`config.mk`:
```
export PLATFORM = ihp-sg13g2
export DESIGN_NAME = serial_chunk_adder
export DESIGN_NICKNAME = d
export VERILOG_FILES = /design/src/rtl/serial_adder_pkg.sv /design/src/rtl/chunk_adder.sv /design/src/rtl/full_adder.sv /design/src/rtl/serial_chunk_adder.sv
export SDC_FILE = /design/constraint.sdc
export NUM_CORES = 1
export LEC_CHECK = 0
export BUFFER_PORTS_ARGS = -buffer_cell sg13g2_buf_2
export CORE_MARGIN = 17
export CORE_UTILIZATION = 46
export CTS_CLUSTER_SIZE = 5
export DETAILED_ROUTE_END_ITERATION = 8
export HOLD_SLACK_MARGIN = 0.08
export PLACE_DENSITY = 0.69
export RECOVER_POWER = 50
export SLEW_MARGIN = 20
export SYNTH_ARGS = -nofsm -noshare
export SYNTH_HDL_FRONTEND = slang
export SYNTH_SLANG_ARGS = --single-unit
```
`constraint.sdc`:
```
create_clock -name clk -period 1.67 [get_ports clk]
set_clock_uncertainty 0.15 [all_clocks]
set_input_delay 0.334 -clock clk [delete_from_list [all_inputs] [get_ports clk]]
set_output_delay 0.334 -clock clk [all_outputs]
set_load 0.1 [all_outputs]
```
`src/rtl/serial_adder_pkg.sv`:
```
// Shared definitions for the serial chunk adder.
//   state_e    : control FSM states (IDLE, RUN, DONE)
//   nchunk()   : number of CHUNK-bit slices in a WIDTH-bit operand
//   idx_width(): width of the chunk index, clog2(NCHUNK) but never below 1
`timescale 1ns/1ps
package serial_adder_pkg;

    typedef enum logic [1:0] {
        IDLE = 2'd0,
        RUN  = 2'd1,
        DONE = 2'd2
    } state_e;

    function automatic int nchunk(input int width, input int chunk);
        return width / chunk;
    endfunction

    // A single-chunk configuration still needs a 1-bit index register.
    function automatic int idx_width(input int width, input int chunk);
        int n;
        n = width / chunk;
        return (n <= 1) ? 1 : $clog2(n);
    endfunction

endpackage

```
`src/rtl/chunk_adder.sv`:
```
// Combinational CHUNK-bit ripple adder built from full_adder cells.
//   a_i, b_i : CHUNK-bit addends
//   c_i      : carry into bit 0
//   sum_o    : CHUNK-bit sum
//   co_o     : carry out of the top bit
//   c_msb_o  : carry into the top bit (used for signed overflow)
`timescale 1ns/1ps
module chunk_adder #(
    parameter int CHUNK = 8
) (
    input  logic [CHUNK-1:0] a_i,
    input  logic [CHUNK-1:0] b_i,
    input  logic             c_i,
    output logic [CHUNK-1:0] sum_o,
    output logic             co_o,
    output logic             c_msb_o
);

    // Each stage owns its own carry scalars so the chain is not one
    // self-referencing vector.
    for (genvar i = 0; i < CHUNK; i++) begin : g_bit
        logic ci;
        logic co;
        if (i == 0) begin : g_first
            assign ci = c_i;
        end else begin : g_next
            assign ci = g_bit[i-1].co;
        end
        full_adder u_fa (
            .a_i (a_i[i]),
            .b_i (b_i[i]),
            .c_i (ci),
            .s_o (sum_o[i]),
            .c_o (co)
        );
    end

    assign co_o    = g_bit[CHUNK-1].co;
    assign c_msb_o = g_bit[CHUNK-1].ci;

endmodule

```
`src/rtl/full_adder.sv`:
```
// One-bit full adder cell.
//   a_i, b_i : addend bits
//   c_i      : carry in
//   s_o      : sum bit
//   c_o      : carry out
`timescale 1ns/1ps
module full_adder (
    input  logic a_i,
    input  logic b_i,
    input  logic c_i,
    output logic s_o,
    output logic c_o
);

    assign s_o = a_i ^ b_i ^ c_i;
    assign c_o = (a_i & b_i) | (c_i & (a_i ^ b_i));

endmodule

```
`src/rtl/serial_chunk_adder.sv`:
```
// Multi-cycle adder/subtractor processing CHUNK bits per clock, LSB chunk
// first, with one registered carry between chunks.
//   clk, rst_n : clock, asynchronous active-low reset
//   start      : request an operation (accepted only while busy=0)
//   a, b       : operands, sampled on the accepting edge
//   cin        : carry-in (add) / borrow-in (sub)
//   sub        : 0 = a+b+cin, 1 = a-b-cin
//   busy       : chunks being processed
//   done       : one-cycle pulse after a result is committed
//   sum        : registered result, changes only on commit
//   cout       : carry out of MSB (sub mode: 1 = no borrow)
//   oflo       : two's-complement overflow
`timescale 1ns/1ps
module serial_chunk_adder
    import serial_adder_pkg::*;
#(
    parameter int WIDTH = 32,
    parameter int CHUNK = 8
) (
    input  logic             clk,
    input  logic             rst_n,
    input  logic             start,
    input  logic [WIDTH-1:0] a,
    input  logic [WIDTH-1:0] b,
    input  logic             cin,
    input  logic             sub,
    output logic             busy,
    output logic             done,
    output logic [WIDTH-1:0] sum,
    output logic             cout,
    output logic             oflo
);

    localparam int NCHUNK = nchunk(WIDTH, CHUNK);
    localparam int IDX_W  = idx_width(WIDTH, CHUNK);

    if (WIDTH % CHUNK != 0) begin : g_bad_chunk
        $error("serial_chunk_adder: WIDTH must be a multiple of CHUNK");
    end

    state_e             state_q, state_d;
    logic [IDX_W-1:0]   idx_q, idx_d;
    logic [WIDTH-1:0]   a_q, a_d;
    logic [WIDTH-1:0]   b_q, b_d;
    logic [WIDTH-1:0]   part_q, part_d;
    logic               carry_q, carry_d;
    logic [WIDTH-1:0]   sum_q, sum_d;
    logic               cout_q, cout_d;
    logic               oflo_q, oflo_d;

    logic [CHUNK-1:0]   chunk_sum;
    logic               chunk_co;
    logic               chunk_cmsb;
    logic               accept;
    logic               last;

    // Operand registers shift right, so the active chunk is always bits [CHUNK-1:0].
    chunk_adder #(.CHUNK(CHUNK)) u_chunk (
        .a_i     (a_q[CHUNK-1:0]),
        .b_i     (b_q[CHUNK-1:0]),
        .c_i     (carry_q),
        .sum_o   (chunk_sum),
        .co_o    (chunk_co),
        .c_msb_o (chunk_cmsb)
    );

    // DONE counts as idle, which is what allows back-to-back accepts.
    assign accept = start && (state_q != RUN);
    assign last   = (state_q == RUN) && (idx_q == IDX_W'(NCHUNK - 1));

    // NOTE: every signal written in an always_comb gets a default first;
    // a path that leaves one unassigned would infer a latch.
    always_comb begin
        state_d = state_q;
        unique case (state_q)
            IDLE:    if (start) state_d = RUN;
            RUN:     if (last)  state_d = DONE;
            DONE:    state_d = start ? RUN : IDLE;
            default: state_d = IDLE;
        endcase
    end

    always_comb begin
        a_d     = a_q;
        b_d     = b_q;
        carry_d = carry_q;
        idx_d   = idx_q;
        part_d  = part_q;
        sum_d   = sum_q;
        cout_d  = cout_q;
        oflo_d  = oflo_q;
        if (accept) begin
            // Subtraction is A + ~B + (cin ^ sub); cin then acts as a borrow.
            a_d     = a;
            b_d     = sub ? ~b : b;
            carry_d = cin ^ sub;
            idx_d   = '0;
        end else if (state_q == RUN) begin
            a_d     = a_q >> CHUNK;
            b_d     = b_q >> CHUNK;
            carry_d = chunk_co;
            idx_d   = idx_q + IDX_W'(1);
            // New chunk enters at the top; after NCHUNK shifts it is aligned.
            part_d  = (part_q >> CHUNK) | (WIDTH'(chunk_sum) << (WIDTH - CHUNK));
            if (last) begin
                sum_d  = part_d;
                cout_d = chunk_co;
                oflo_d = chunk_cmsb ^ chunk_co;
            end
        end
    end

    // NOTE: sequential state uses non-blocking assignments so every register
    // samples the pre-edge values regardless of statement order.
    // NOTE: the datapath registers are reset along with the FSM so an aborted
    // operation leaves no stale partial state and simulation never sees X.
    always_ff @(posedge clk or negedge rst_n) begin
        if (!rst_n) begin
            state_q <= IDLE;
            idx_q   <= '0;
            a_q     <= '0;
            b_q     <= '0;
            part_q  <= '0;
            carry_q <= 1'b0;
            sum_q   <= '0;
            cout_q  <= 1'b0;
            oflo_q  <= 1'b0;
        end else begin
            state_q <= state_d;
            idx_q   <= idx_d;
            a_q     <= a_d;
            b_q     <= b_d;
            part_q  <= part_d;
            carry_q <= carry_d;
            sum_q   <= sum_d;
            cout_q  <= cout_d;
            oflo_q  <= oflo_d;
        end
    end

    assign busy = (state_q == RUN);
    assign done = (state_q == DONE);
    assign sum  = sum_q;
    assign cout = cout_q;
    assign oflo = oflo_q;

endmodule

```
`ihp-sg13g2_excerpts/config.mk`:
```
# Some lines of ihp-sg13g2/config.mk
# The design's config.mk overrides what is set with ?=.
export DONT_USE_CELLS += \
sg13g2_lgcp_1 \
sg13g2_sighold \
sg13g2_slgcp_1 \
sg13g2_dfrbp_2
export IO_PLACER_V ?= Metal2
export IO_PLACER_H ?= Metal3
export CORE_MARGIN ?= 17.5
export PLACE_DENSITY ?= 0.65
export MIN_ROUTING_LAYER    ?= Metal2
export MAX_ROUTING_LAYER    ?= Metal5
```
`ihp-sg13g2_excerpts/tech.lef`:
```
# Some lines of ihp-sg13g2/lef/sg13g2_tech.lef
LAYER Metal2
  TYPE ROUTING ;
  DIRECTION VERTICAL ;
  PITCH 0.48 ;
  WIDTH 0.20 ;
END Metal2
LAYER Metal3
  TYPE ROUTING ;
  DIRECTION HORIZONTAL ;
  PITCH 0.42 ;
  WIDTH 0.20 ;
END Metal3
LAYER Metal4
  TYPE ROUTING ;
  DIRECTION VERTICAL ;
  PITCH 0.48 ;
  WIDTH 0.20 ;
END Metal4
LAYER Metal5
  TYPE ROUTING ;
  DIRECTION HORIZONTAL ;
  PITCH 0.42 ;
  WIDTH 0.20 ;
END Metal5
# Some lines of ihp-sg13g2/lef/sg13g2_stdcell.lef
SITE CoreSite
  CLASS CORE ;
  SIZE 0.48 BY 3.78 ;
END CoreSite
```
`ihp-sg13g2_excerpts/setRC.tcl`:
```
# Some lines of ihp-sg13g2/setRC.tcl
# Resistance in kohm and capacitance in pF, per um of wire. Final timing uses extracted values instead.
set_layer_rc -layer Metal2 -resistance 2.53519E-03 -capacitance 1.69121E-04
set_layer_rc -layer Metal3 -resistance 1.54329E-03 -capacitance 1.82832E-04
set_layer_rc -layer Metal4 -resistance 6.31424E-04 -capacitance 1.66454E-04
set_layer_rc -layer Metal5 -resistance 6.84051E-04 -capacitance 8.57431E-05
set_wire_rc -signal -resistance 2.07259E-03 -capacitance 1.73072E-04
set_wire_rc -clock -resistance 2.48603E-03 -capacitance 1.44812E-04
```
`ihp-sg13g2_excerpts/cells.lib`:
```
/* Excerpt of the cell library that the flow read, with its values unchanged. Cells: for some kinds
   of gate, the type with the most instances after synthesis (run 1). It also covers part of the
   worst setup path after layout (run 1). Delay tables are given for some arcs of that path, cut to
   the rows and columns near its slews and loads. Further tables are examples, with their first few
   index points only. Other cells, attributes and tables are omitted. */
/* ihp-sg13g2/lib/sg13g2_stdcell_typ_1p20V_25C.lib */
library (sg13g2_stdcell_typ_1p20V_25C) {
  delay_model : table_lookup;
  capacitive_load_unit (1,pf);
  leakage_power_unit : "1pW";
  time_unit : "1ns";
  voltage_unit : "1V";
  input_threshold_pct_fall : 50;
  input_threshold_pct_rise : 50;
  nom_temperature : 25;
  nom_voltage : 1.2;
  output_threshold_pct_fall : 50;
  output_threshold_pct_rise : 50;
  slew_lower_threshold_pct_fall : 20;
  slew_lower_threshold_pct_rise : 20;
  slew_upper_threshold_pct_fall : 80;
  slew_upper_threshold_pct_rise : 80;
  operating_conditions (sg13g2_stdcell_typ_1p20V_25C) {
    process : 1;
    temperature : 25;
    voltage : 1.2;
  }
  lu_table_template (TIMING_DELAY_7x7ds1) {
    variable_1 : input_net_transition;
    variable_2 : total_output_net_capacitance;
  }
  power_lut_template (passive_POWER_7x1ds1) {
    variable_1 : input_transition_time;
  }
  cell (sg13g2_buf_16) {
    area : 45.36;
    pin (X) {
      direction : "output";
      function : "A";
      timing () {
        related_pin : "A";
        timing_sense : positive_unate;
        timing_type : combinational;
        cell_rise (TIMING_DELAY_7x7ds1) {
          index_1 ("0.0966, 0.174");
          index_2 ("0.001, 0.3744");
          values ( \
            "0.09361, 0.168776", \
            "0.118026, 0.195208" \
          );
        }
      }
    }
    pin (A) {
      direction : "input";
      capacitance : 0.0170499;
    }
  }
  cell (sg13g2_buf_2) {
    area : 9.072;
    pin (X) {
      direction : "output";
      function : "A";
      timing () {
        related_pin : "A";
        timing_sense : positive_unate;
        timing_type : combinational;
        cell_rise (TIMING_DELAY_7x7ds1) {
          index_1 ("0.0186, 0.0966, 0.174, 0.3294");
          index_2 ("0.001, 0.0468, 0.078");
          values ( \
            "0.0560683, 0.126202, 0.169967", \
            "0.0935084, 0.164723, 0.20844", \
            "0.117733, 0.190429, 0.234213", \
            "0.152792, 0.229717, 0.272788" \
          );
        }
      }
    }
    pin (A) {
      direction : "input";
      capacitance : 0.00261926;
    }
  }
  cell (sg13g2_dfrbpq_1) {
    area : 48.9888;
    cell_leakage_power : 510.516;
    pin (Q) {
      direction : "output";
      function : "IQ";
      timing () {
        related_pin : "CLK";
        timing_sense : non_unate;
        timing_type : rising_edge;
        cell_rise (TIMING_DELAY_7x7ds1) {
          index_1 ("0.0186, 0.0966");
          index_2 ("0.001, 0.0234");
          values ( \
            "0.156312, 0.221556", \
            "0.193883, 0.259702" \
          );
        }
      }
    }
    pin (CLK) {
      direction : "input";
      capacitance : 0.00276968;
      internal_power () {
        rise_power (passive_POWER_7x1ds1) {
          index_1 ("0.0186, 0.0966");
          values ( \
            "0.0110468, 0.0106605" \
          );
        }
      }
    }
    pin (D) {
      direction : "input";
      capacitance : 0.00141962;
    }
    pin (RESET_B) {
      direction : "input";
      capacitance : 0.00508666;
    }
    ff (IQ,IQN) {
      clear : "RESET_B'";
      clocked_on : "CLK";
      next_state : "D";
    }
  }
  cell (sg13g2_inv_1) {
    area : 5.4432;
    pin (Y) {
      direction : "output";
      function : "!(A)";
      timing () {
        related_pin : "A";
        timing_sense : negative_unate;
        timing_type : combinational;
        cell_rise (TIMING_DELAY_7x7ds1) {
          index_1 ("0.0186, 0.0966");
          index_2 ("0.001, 0.0234, 0.039");
          values ( \
            "0.0205647, 0.0848969, 0.128137", \
            "0.0398334, 0.127379, 0.172342" \
          );
        }
      }
    }
    pin (A) {
      direction : "input";
      capacitance : 0.00286745;
    }
  }
  cell (sg13g2_nand2_1) {
    area : 7.2576;
    cell_leakage_power : 81.2456;
    pin (Y) {
      direction : "output";
      function : "!(A*B)";
    }
    pin (A) {
      direction : "input";
      capacitance : 0.00288593;
    }
    pin (B) {
      direction : "input";
      capacitance : 0.00297812;
    }
  }
  cell (sg13g2_nand2b_1) {
    area : 9.072;
    pin (Y) {
      direction : "output";
      function : "!(!A_N*B)";
      timing () {
        related_pin : "B";
        timing_sense : negative_unate;
        timing_type : combinational;
        cell_fall (TIMING_DELAY_7x7ds1) {
          index_1 ("0.0186, 0.0966");
          index_2 ("0.001, 0.0234, 0.039");
          values ( \
            "0.0378554, 0.132506, 0.196462", \
            "0.0611691, 0.167966, 0.232847" \
          );
        }
      }
    }
    pin (A_N) {
      direction : "input";
      capacitance : 0.00224218;
    }
    pin (B) {
      direction : "input";
      capacitance : 0.00302537;
    }
  }
  cell (sg13g2_o21ai_1) {
    area : 9.072;
    cell_leakage_power : 126.64;
    pin (Y) {
      direction : "output";
      function : "!((A1+A2)*B1)";
    }
    pin (A1) {
      direction : "input";
      capacitance : 0.00337155;
    }
    pin (A2) {
      direction : "input";
      capacitance : 0.0033406;
    }
    pin (B1) {
      direction : "input";
      capacitance : 0.00320963;
    }
  }
}
```
* Use of the excerpt's cells after synthesis (run 1)
** Cells by type
- dfrbpq_1 :: number 127, area 6221.6 um^2
- nand2_1 :: number 109, area 791.1 um^2
- o21ai_1 :: number 106, area 961.6 um^2
- nand2b_1 :: number 11, area 99.8 um^2
- inv_1 :: number 5, area 27.2 um^2
- buf_2 :: number 3, area 27.2 um^2
- types not in the excerpt (19) :: number 237, area 2783.3 um^2
- total :: number 598, area 10911.8 um^2

* Worst setup path after layout (run 1), arc by arc
With extracted wires. A load is pins plus wire; the timer also models wire resistance, so a delay can differ from the table's value at that load.
** Start of the path
- Kind :: reg2out
- Launch clock arrival :: 0.3650 ns
** Arcs
- dfrbpq_1 :: timing arc CLK to Q, transitions rise to rise, input wire delay 0.0000 ns, input slew 0.0231 ns, fanout 3, output load 0.0127 pF, arc delay 0.1924 ns
- nand2b_1 :: timing arc B to Y, transitions rise to fall, input wire delay 0.0002 ns, input slew 0.0603 ns, fanout 2, output load 0.0083 pF, arc delay 0.0832 ns
- inv_1 :: timing arc A to Y, transitions fall to rise, input wire delay 0.0001 ns, input slew 0.0630 ns, fanout 6, output load 0.0278 pF, arc delay 0.1213 ns
- buf_2 :: timing arc A to X, transitions rise to rise, input wire delay 0.0006 ns, input slew 0.1208 ns, fanout 7, output load 0.0463 pF, arc delay 0.1713 ns
- buf_16 :: timing arc A to X, transitions rise to rise, input wire delay 0.0012 ns, input slew 0.1028 ns, fanout 1, output load 0.1065 pF, arc delay 0.1158 ns
** At the end point
- Arrival :: 1.0532 ns
- Required time :: 1.1860 ns
- Slack :: 0.1328 ns

==> results of run 1 <==
kinds of logic (layout without fill, tap and decap cells):
kind of cell,count (synthesis),after routing
flip-flops,127,127
multiplexers,43,43
XOR/XNOR,49,49
AND/OR/NAND/NOR,181,181
AO/OA/AOI/OAI,149,149
buffers and inverters,49,283
per-layer routing:
layer	wire (um)	share of wire [%]
Metal3	9230	43
Metal4	347	1.6
Metal5	0	0
Metal2	11700	55
repair_timing:
item | 4_1_cts | 5_1_grt
endpoints found under the hold margin | 36 | 0
endpoints found under the setup margin | 0 | 0
resized for setup | 0 | 0
hold buffers | 35 | 0
through the flow:
| stage | hold slack [ns] | instances |
|---|---|---|
| finish | 0.107 | 832 |
| global route | 0.0953 | 832 |
| CTS | 0.0812 | 832 |
| detailed placement | 0.122 | 747 |
| global placement | 0.118 | 745 |
| floorplan | 0.110 | 598 |
worst paths after layout:
path | startpoint | end | cells past startpoint
min reg2reg | a_q[18] | a_q[10] | 2
min in group asynchronous | rst_n | a_q[21] | 2
min | b[31] | b_q[31] | 5
max reg2reg | b_q[2] | carry_q | 6
max in group asynchronous | rst_n | b_q[20] | 6
max | state_q[0] | busy | 4
registers in the layout (all words and copies together) (netlist names):
| signal | flops |
|---|---|
| part_q | 24 |
| idx_q | 2 |
| cout | 1 |
| sum | 32 |
| state_q | 2 |
| a_q | 32 |
| oflo | 1 |
| b_q | 32 |
| carry_q | 1 |
cell usage in the layout, fill, tap and decap left out, types with 4 or more instances in the layout:
master | synthesis | routed
buf_2 | 3 | 109
a21oi_1 | 38 | 38
dlygate4sd3_1 | 0 | 35
buf_1 | 37 | 81
nor2b_1 | 22 | 22
o21ai_1 | 106 | 106
nor2_1 | 19 | 19
xnor2_1 | 46 | 46
buf_16 | 0 | 17
inv_1 | 5 | 6
nand2_1 | 109 | 110
buf_8 | 1 | 35
dfrbpq_1 | 127 | 127
nor3_1 | 4 | 4
mux2_1 | 43 | 43
nand2b_1 | 11 | 11
and2_1 | 6 | 6
critical path, stage by stage (launching register included):
cell,delay (ns)
dfrbpq_1,0.19
nand2b_1,0.08
inv_1,0.12
buf_2,0.17
buf_16,0.12
power by group through the flow:
stage          clock network (W)  registers (W)  logic, W
4_1_cts                  0.00400        0.00664   0.00436
5_1_grt                  0.00416        0.00676   0.00469
6_report                 0.00396        0.00663   0.00434
3_3_place_gp                   0        0.00662   0.00420
3_5_place_dp                   0        0.00667   0.00429
2_1_floorplan                  0        0.00773   0.00213
layout make-up:
cell class | instances | area [um2]
clock buffer | 49 | 1500
multi-input combinational | 422 | 4300
sequential | 127 | 6220
clock inverter | 1 | 5.44
fill | 1144 | 8930
inverter | 5 | 27.2
timing repair buffer | 228 | 2240
==> results.yml, run 1 <==
global_route:
  use_metal3_pct: 12.8
  grt_pass1_vias: 5115
  grt_util_all_layers_pct: 8.23
  grt_overflow_total: 0
  grt_max_degree: 17
  antenna_found_initial: 0
  grt_pass1_wl_um: 33900
  gr-usage-metal2_pct: 21.1
  grt_use_metal4_pct: 0.0882
  grt_busiest_layer: "Metal2"
synth:
  netlist_area_um2: 10900
  synth_area_per_cell_um2: 18.2
  synth_top_area_share_pct: 57.0
  synth-compound-area-share_pct: 12.6
  ys_types: 25
  synth-xor-area-share_pct: 6.52
  synth_comb_area_leader: "simple AND/OR/NAND/NOR gates"
  yosys_warnings: 1
  synthTopCellsByArea: "dfrbpq_1 57%, o21ai_1 8.8%, nand2_1 7.2%"
  synth_common_cells: "127 x dfrbpq_1, 109 x nand2_1, 106 x o21ai_1"
  synth_simple_gate_area_share_pct: 13.2
  muxShareOfSynthArea_pct: 7.15
  ys_ff_latch: 127
  synthesis.nets: 667
  synthFlopType: "dfrbpq_1"
  synth-seq-area-share_pct: 57.0
  yosysTopAreaCell: "dfrbpq_1"
  yosys.cell_count.top_type: "dfrbpq_1"
  synth_cells: 598
timing:
  fmax_mhz: 651
  slew_violations: 0
  setup_viol: 0
  finalSetupTns_ns: 0
  rsz0062_at_grt: "false"
  max_slew.worst_pin.slew_ns: 0.265
  drv_fanout: 1
  setup_slack_ns: 0.133
  hold_violations: 0
  period_minus_slack_ns: 1.54
  slew-limit-headroom_pct: 89.4
  fin_crit_sh_pct: 92.0
power:
  p_per_area_nw_per_um2: 1040
  leakage_nw: 678
  p_total_w: 0.0149
  vdd_drop_max_uv: 12400
  switching_share_pct: 30.1
  power_frac_comb_pct: 29.1
  seqPwrFrac_pct: 44.4
  intPower_w: 0.0104
  clockPowerShare_pct: 26.5
  switching_power_w: 0.00450
floorplanning:
  die_w_um: 188
  die_h_um: 188
  rows: 40
  core_um2: 23200
  start_util_pct: 47.0
  n_tap_cell: 0
  die-area_um2: 35300
  ios: 105
outcome:
  status: "finished with violations"
  violations: "fanout limit"
detailed_routing:
  first_pass_iters: 4
  ant_nets: 0
  drtIter0Drc: 220
  drt-wirelength-per-cell_um: 25.5
  num_vias: 4913
  viasPerCell: 5.91
  drc: 0
  totalWireLength_um: 21200
critical_path:
  crit_type: "reg2out"
  critPathArrivalTime_ns: 1.05
  startpoint_type: "flop"
  critPathMaxFanout: 7
  rrSetupSlack_ns: 0.20
  crit_path_end_kind: "primary output"
  crit_required_ns: 1.19
placement:
  place_congestion: 0.512
  dp_hpwl_um: 15600
  port_buffers: 104
  placed_area_um2: 12200
  pre_cts_ws_ns: 0.242
clock_network:
  cts-root-buf: "buf_8"
  cts_buffers: 49
  htree_levels: 5
  numClockSinks: 127
  clkTransAtPathRegs_ns: 0.02
  clk_path_buf_depth: 3
  clk_latency_ns: 0.37
  postCtsSetupBuffers: 0
  cts_tree: "built"
hold_path:
  min_path_type: "in2reg"
run:
  maxCapViolCount: 0
layout:
  utilization_pct: 61.6
  n_antenna_cell: 0
  syn_to_final_growth_pct: 31.0
  fin_nets: 902
  drive_above_1_share_pct: 19.5
  final_area_um2: 14300
No activity file was read; power rests on OpenSTA's default activity.
==> inputs of run 2 (changes only) <==
--- a/config.mk
+++ b/config.mk
@@ -16,4 +16,5 @@
 export SLEW_MARGIN = 20
 export SYNTH_ARGS = -nofsm -noshare
 export SYNTH_HDL_FRONTEND = slang
+export SYNTH_HIERARCHICAL = 1
 export SYNTH_SLANG_ARGS = --single-unit
==> results.yml, run 2 <==
outcome:
  status: "finished with violations"
  violations: "fanout limit, setup timing"
detailed_routing:
  wl_metal4_um: 517
  totalWireLength_um: 19800
  num_vias: 4487
  drtIter0Drc: 229
  viasPerCell: 5.75
  first_pass_iters: 4
  drt-metal2-wl_um: 11000
  ant_nets: 0
  drc: 0
  wl_metal3_um: 8380
  drt-wirelength-per-cell_um: 25.4
clock_network:
  cts-root-buf: "buf_8"
  numClockSinks: 127
  clkTransAtPathRegs_ns: 0.03
  cts_tree: "built"
  cts_buffers: 49
  clk_latency_ns: 0.36
  htree_levels: 5
  clk_path_buf_depth: 3
power:
  clockPowerShare_pct: 25.6
  power_frac_comb_pct: 31.2
  p_total_w: 0.0155
  switching_power_w: 0.00451
  seqPwrFrac_pct: 43.2
  intPower_w: 0.0110
  p_per_area_nw_per_um2: 1080
  vdd_drop_max_uv: 7840
  leakage_nw: 679
  switching_share_pct: 29.2
timing:
  slew-limit-headroom_pct: 89.9
  max_slew.worst_pin.slew_ns: 0.254
  finalSetupTns_ns: -2.45
  rsz0062_at_grt: "true"
  fin_crit_sh_pct: 121
  setup_slack_ns: -0.358
  drv_fanout: 1
  hold_violations: 0
  period_minus_slack_ns: 2.03
  slew_violations: 0
  fmax_mhz: 493
  setup_viol: 12
critical_path:
  crit_path_end_kind: "flop"
  startpoint_type: "flop"
  slowest_stage: "dfrbpq_2"
  cp.buffers_inverters: 1
  crit_family: "simple AND/OR/NAND/NOR gates"
  crit_cells: 19
  path_cells: "a21oi_2, nor2_2, a21oi_2, nor2_2, buf_1, a21oi_2, nor2_2, a21oi_2, nor2_2, a21oi_2, nor2_2, a21oi_2, nor2_2, a21oi_2, nor2_2, a21oi_2, nor2_2, xor2_1, mux2_1"
  critPathMaxFanout: 4
  critPathArrivalTime_ns: 2.12
  crit_required_ns: 1.76
  slowest_delay_ns: 0.20
  rr_worst_depth: 19
  crit_type: "reg2reg"
global_route:
  antenna_found_initial: 0
  grt_pass1_vias: 4739
  grt_overflow_total: 0
  grt_max_degree: 17
  grt_util_all_layers_pct: 7.76
  grt_pass1_wl_um: 31800
synth:
  yosys.cell_count.top_type: "dfrbpq_1"
  synthesis.nets: 588
  synth_common_cells: "127 x dfrbpq_1, 84 x mux2_1, 73 x a21oi_1"
  synthFlopType: "dfrbpq_1"
  synth_area_per_cell_um2: 20.9
  yosys_warnings: 12
  ys_types: 20
  synthTopCellsByArea: "dfrbpq_1 57%, mux2_1 14%, xnor2_1 6.6%"
  synth-seq-area-share_pct: 57.5
  netlist_area_um2: 10800
  synth_cells: 519
  synth_top_area_share_pct: 57.5
  ys_ff_latch: 127
  yosysTopAreaCell: "dfrbpq_1"
placement:
  dp_hpwl_um: 14200
  port_buffers: 104
  place_congestion: 0.525
  dp_cells: 679
  placed_area_um2: 12100
layout:
  final_cell_mix: "125 x dfrbpq_1, 107 x buf_2, 101 x buf_1, 84 x mux2_1, 65 x a21oi_1"
  drive_above_1_share_pct: 22.6
  fin_nets: 848
  layout_commonest_cell: "dfrbpq_1"
  syn_to_final_growth_pct: 32.1
  layout.cells.non_filler: 780
  n_antenna_cell: 0
  final_area_um2: 14300
  n_fill_cell: 1109
floorplanning:
  n_tap_cell: 0
  start_util_pct: 46.8
  die_w_um: 187
  ios: 105
  rows: 40
  die_h_um: 187
  core_um2: 23200
  die-area_um2: 35100
run:
  maxCapViolCount: 0
hold_path:
  holdPathStages: 3
  min_path_type: "in2reg"
[run 2: cell count changes in the layout (fill, tap and decap cells not counted), moves of 4 or more]
| cell | previous run | this run |
|---|---|---|
| mux2_1 | 43 | 84 |
| nor2_1 | 19 | 32 |
| buf_1 | 81 | 101 |
| nand2_1 | 110 | 32 |
| and2_1 | 6 | 2 |
| a21oi_2 | 0 | 8 |
| nor2_2 | 0 | 9 |
| nor3_1 | 4 | 0 |
| o21ai_1 | 106 | 35 |
| a21oi_1 | 38 | 65 |
[run 2: through the flow]
stage	worst slack (ns)	hold WS [ns]	util [%]
2_1_floorplan	-0.241	0.110	-
3_3_place_gp	-0.246	0.118	52.4
3_5_place_dp	-0.328	0.122	52.4
4_1_cts	-0.282	0.0863	62.1
5_1_grt	-0.477	0.0898	61.8
6_report	-0.358	0.0718	61.8
[run 2: power by group through the flow]
stage / registers (W) / logic [W] / clock network [W]
floorplan: 0.00790 / 0.00249 / 0
global placement: 0.00667 / 0.00464 / 0
detailed placement: 0.00672 / 0.00472 / 0
CTS: 0.00670 / 0.00488 / 0.00400
global route: 0.00682 / 0.00518 / 0.00416
finish: 0.00668 / 0.00483 / 0.00397
[run 2: worst paths after layout]
kind,from,slack [ns],end
worst min-delay path,a[2],0.07,a_q[2]
min in group asynchronous,rst_n,0.20,b_q[30]
worst min register to register,a_q[20],0.13,a_q[12]
max in group asynchronous,rst_n,0.56,a_q[3]
worst max register to register,b_q[0],-0.36,oflo
worst max-delay path,b_q[0],-0.36,oflo
[run 2: cell type report]
cell class	count	area (um2)	share of cell area (%)
inverters	2	10.9	0.0761
multi-input cells	354	4190	29.3
flip-flops and latches	127	6230	43.5
repair buffers	245	2360	16.5
clock buffers	51	1520	10.6
clock inverters	1	5.44	0.0380
[run 2: what timing repair did]
item                                   CTS  global route
hold buffers                            38             0
gates resized for setup                  1             2
setup endpoints to repair               10            14
setup buffers                           14             5
pin swaps                                7             3
endpoints found under the hold margin   38             0
[run 2: routing by layer]
metal   track usage, %  share of wire, %  vias to the layer above
Metal1               -                 -                     2394
Metal2            20.6                55                     2037
Metal3            11.6                42                       56
Metal4               0               2.6                        0
Metal5               0                 0                        -
[run 2: worst reg2reg max path: stages (launching register included)]
cell      delay [ns]
dfrbpq_2        0.20
a21oi_2         0.06
nor2_2          0.08
a21oi_2         0.07
nor2_2          0.08
buf_1           0.09
a21oi_2         0.06
nor2_2          0.10
a21oi_2         0.08
nor2_2          0.08
a21oi_2         0.07
nor2_2          0.09
a21oi_2         0.08
nor2_2          0.08
a21oi_2         0.07
nor2_2          0.12
a21oi_2         0.08
nor2_2          0.08
xor2_1          0.10
mux2_1          0.09
[run 2: cells by family (layout without fill, tap and decap cells)]
family          count (synthesis)  count (layout)  synth area share, %
buf+inv                        38             299                 4.52
mux                            84              84                 14.1
simple gates                  112             112                 8.19
xor+xnor                       50              50                 6.70
flops                         127             127                 57.5
compound gates                108             108                 9.05
==> inputs of run 3 (changes only) <==
--- a/config.mk
+++ b/config.mk
@@ -10,6 +10,7 @@
 export CORE_UTILIZATION = 46
 export CTS_CLUSTER_SIZE = 5
 export DETAILED_ROUTE_END_ITERATION = 8
+export GPL_TIMING_DRIVEN = 0
 export HOLD_SLACK_MARGIN = 0.08
 export PLACE_DENSITY = 0.69
 export RECOVER_POWER = 50
==> constraint.sdc (replaced) <==
create_clock -name clk -period 2.27 [get_ports clk]
set_clock_uncertainty 0.15 [all_clocks]
set_input_delay 0.454 -clock clk [delete_from_list [all_inputs] [get_ports clk]]
set_output_delay 0.454 -clock clk [all_outputs]
set_load 0.1 [all_outputs]
==> results.yml, run 3 (synthesis results as in run 2) <==
clock_network:
  clk_latency_ns: 0.36
  cts_buffers: 49
  cts.hold.buffers_added: 0
  clkTransAtPathRegs_ns: 0.03
  htree_levels: 5
  numClockSinks: 127
  clk_path_buf_depth: 3
  cts_tree: "built"
  cts-root-buf: "buf_8"
timing:
  fmax_mhz: 456
  hold_violations: 0
  drv_fanout: 1
  fin_crit_sh_pct: 96.6
  setup_slack_ns: 0.0770
  slew-limit-headroom_pct: 88.9
  period_minus_slack_ns: 2.19
  finalSetupTns_ns: 0
  setup_viol: 0
  slew_violations: 0
  max_slew.worst_pin.slew_ns: 0.278
global_route:
  grt_overflow_total: 0
  grt_util_all_layers_pct: 8.21
  grt_pass1_vias: 4713
  grt_max_degree: 17
  antenna_found_initial: 0
  grt_pass1_wl_um: 33000
layout:
  n_antenna_cell: 0
  layout_commonest_cell: "dfrbpq_1"
  regArea_um2: 6230
  drive_above_1_share_pct: 25.4
  layout.cells.non_filler: 731
  final_cell_mix: "124 x dfrbpq_1, 115 x buf_2, 84 x mux2_1, 78 x buf_1, 65 x a21oi_1"
  fin_nets: 801
  syn_to_final_growth_pct: 26.0
  n_fill_cell: 1179
  multi_input_area_um2: 4190
  utilization_pct: 58.9
critical_path:
  rr_worst_depth: 18
  regToRegStartpoint: "b_q[0]"
  r2r_end: "oflo"
  crit_path_end_kind: "flop"
  crit_type: "reg2reg"
  crit_required_ns: 2.37
  critPathArrivalTime_ns: 2.29
  critPathMaxFanout: 4
  startpoint_type: "flop"
  rrSetupSlack_ns: 0.08
run:
  maxCapViolCount: 0
hold_path:
  hp-start: "a[31]"
  hold_end: "a_q[31]"
  holdPathStages: 3
  min_path_type: "in2reg"
floorplanning:
  die_h_um: 187
  rows: 40
  n_tap_cell: 0
  start_util_pct: 46.8
  die-area_um2: 35100
  ios: 105
  core_um2: 23200
  die_w_um: 187
power:
  p_per_area_nw_per_um2: 833
  leakage_nw: 702
  vdd_drop_max_uv: 4220
  p_total_w: 0.0114
detailed_routing:
  ant_nets: 0
  first_pass_iters: 4
  num_vias: 4339
  drc: 0
  totalWireLength_um: 21400
  drtIter0Drc: 244
  drt-wirelength-per-cell_um: 29.3
  viasPerCell: 5.94
outcome:
  violations: "fanout limit"
  status: "finished with violations"
placement:
  port_buffers: 102
  pre_cts_ws_ns: -0.385
  dp_hpwl_um: 16200
  dp_cells: 674
  place_congestion: 0.523
run 3: routing by layer:
metal / wire length (um) / share of wire [%] / vias to the layer above / track usage, %
Metal5: 0 / 0 / - / 0
Metal4: 437 / 2.0 / 0 / 0.240
Metal3: 9160 / 43 / 59 / 12.5
Metal2: 11800 / 55 / 1986 / 21.1
Metal1: - / - / 2294 / -
run 3: worst max-delay path by stage:
stage	from	endpoint	slack (ns)	cells past startpoint
finish	b_q[0]	oflo	0.08	18
global route	carry_q	part_q[31]	-0.02	17
CTS	b_q[0]	oflo	0.02	18
detailed placement	carry_q	oflo	-0.38	18
global placement	carry_q	oflo	-0.27	18
floorplan	carry_q	oflo	0.03	18
run 3: critical path, stage by stage (launching register included):
cell	delay (ns)
dfrbpq_2	0.21
a21oi_2	0.07
nor2_2	0.10
a21oi_2	0.08
nor2_2	0.10
a21oi_2	0.08
nor2_2	0.11
a21oi_2	0.09
nor2_2	0.10
a21oi_2	0.08
nor2_2	0.10
a21oi_2	0.08
nor2_2	0.10
a21oi_2	0.09
nor2_2	0.14
a21oi_2	0.10
nor2_2	0.09
xor2_1	0.12
mux2_1	0.10
run 3: power by group:
| group | internal (W) | switching [W] |
|---|---|---|
| clock | 0.00209 | 0.000840 |
| sequential | 0.00450 | 0.000442 |
| combinational | 0.00141 | 0.00209 |
run 3: area by class of cell:
class,instances,area share [%]
Sequential cell,127,45.6
Clock inverter,1,0.0399
Buffer,36,2.47
Timing Repair Buffer,162,9.96
Clock buffer,49,11.0
Inverter,2,0.173
Multi-Input combinational cell,354,30.7
run 3: through the flow:
stage	area [um2]	hold slack [ns]
after floorplan	10800	0.110
after global placement	11800	0.118
after detailed placement	12100	0.119
after CTS	13700	0.0956
after global routing	13600	0.103
final	13600	0.117
run 3: timing repair:
item,4_1_cts,5_1_grt
setup buffers,3,4
gates cloned,0,0
pin swaps,2,10
endpoints found under the setup margin,5,5
gates resized for setup,9,10
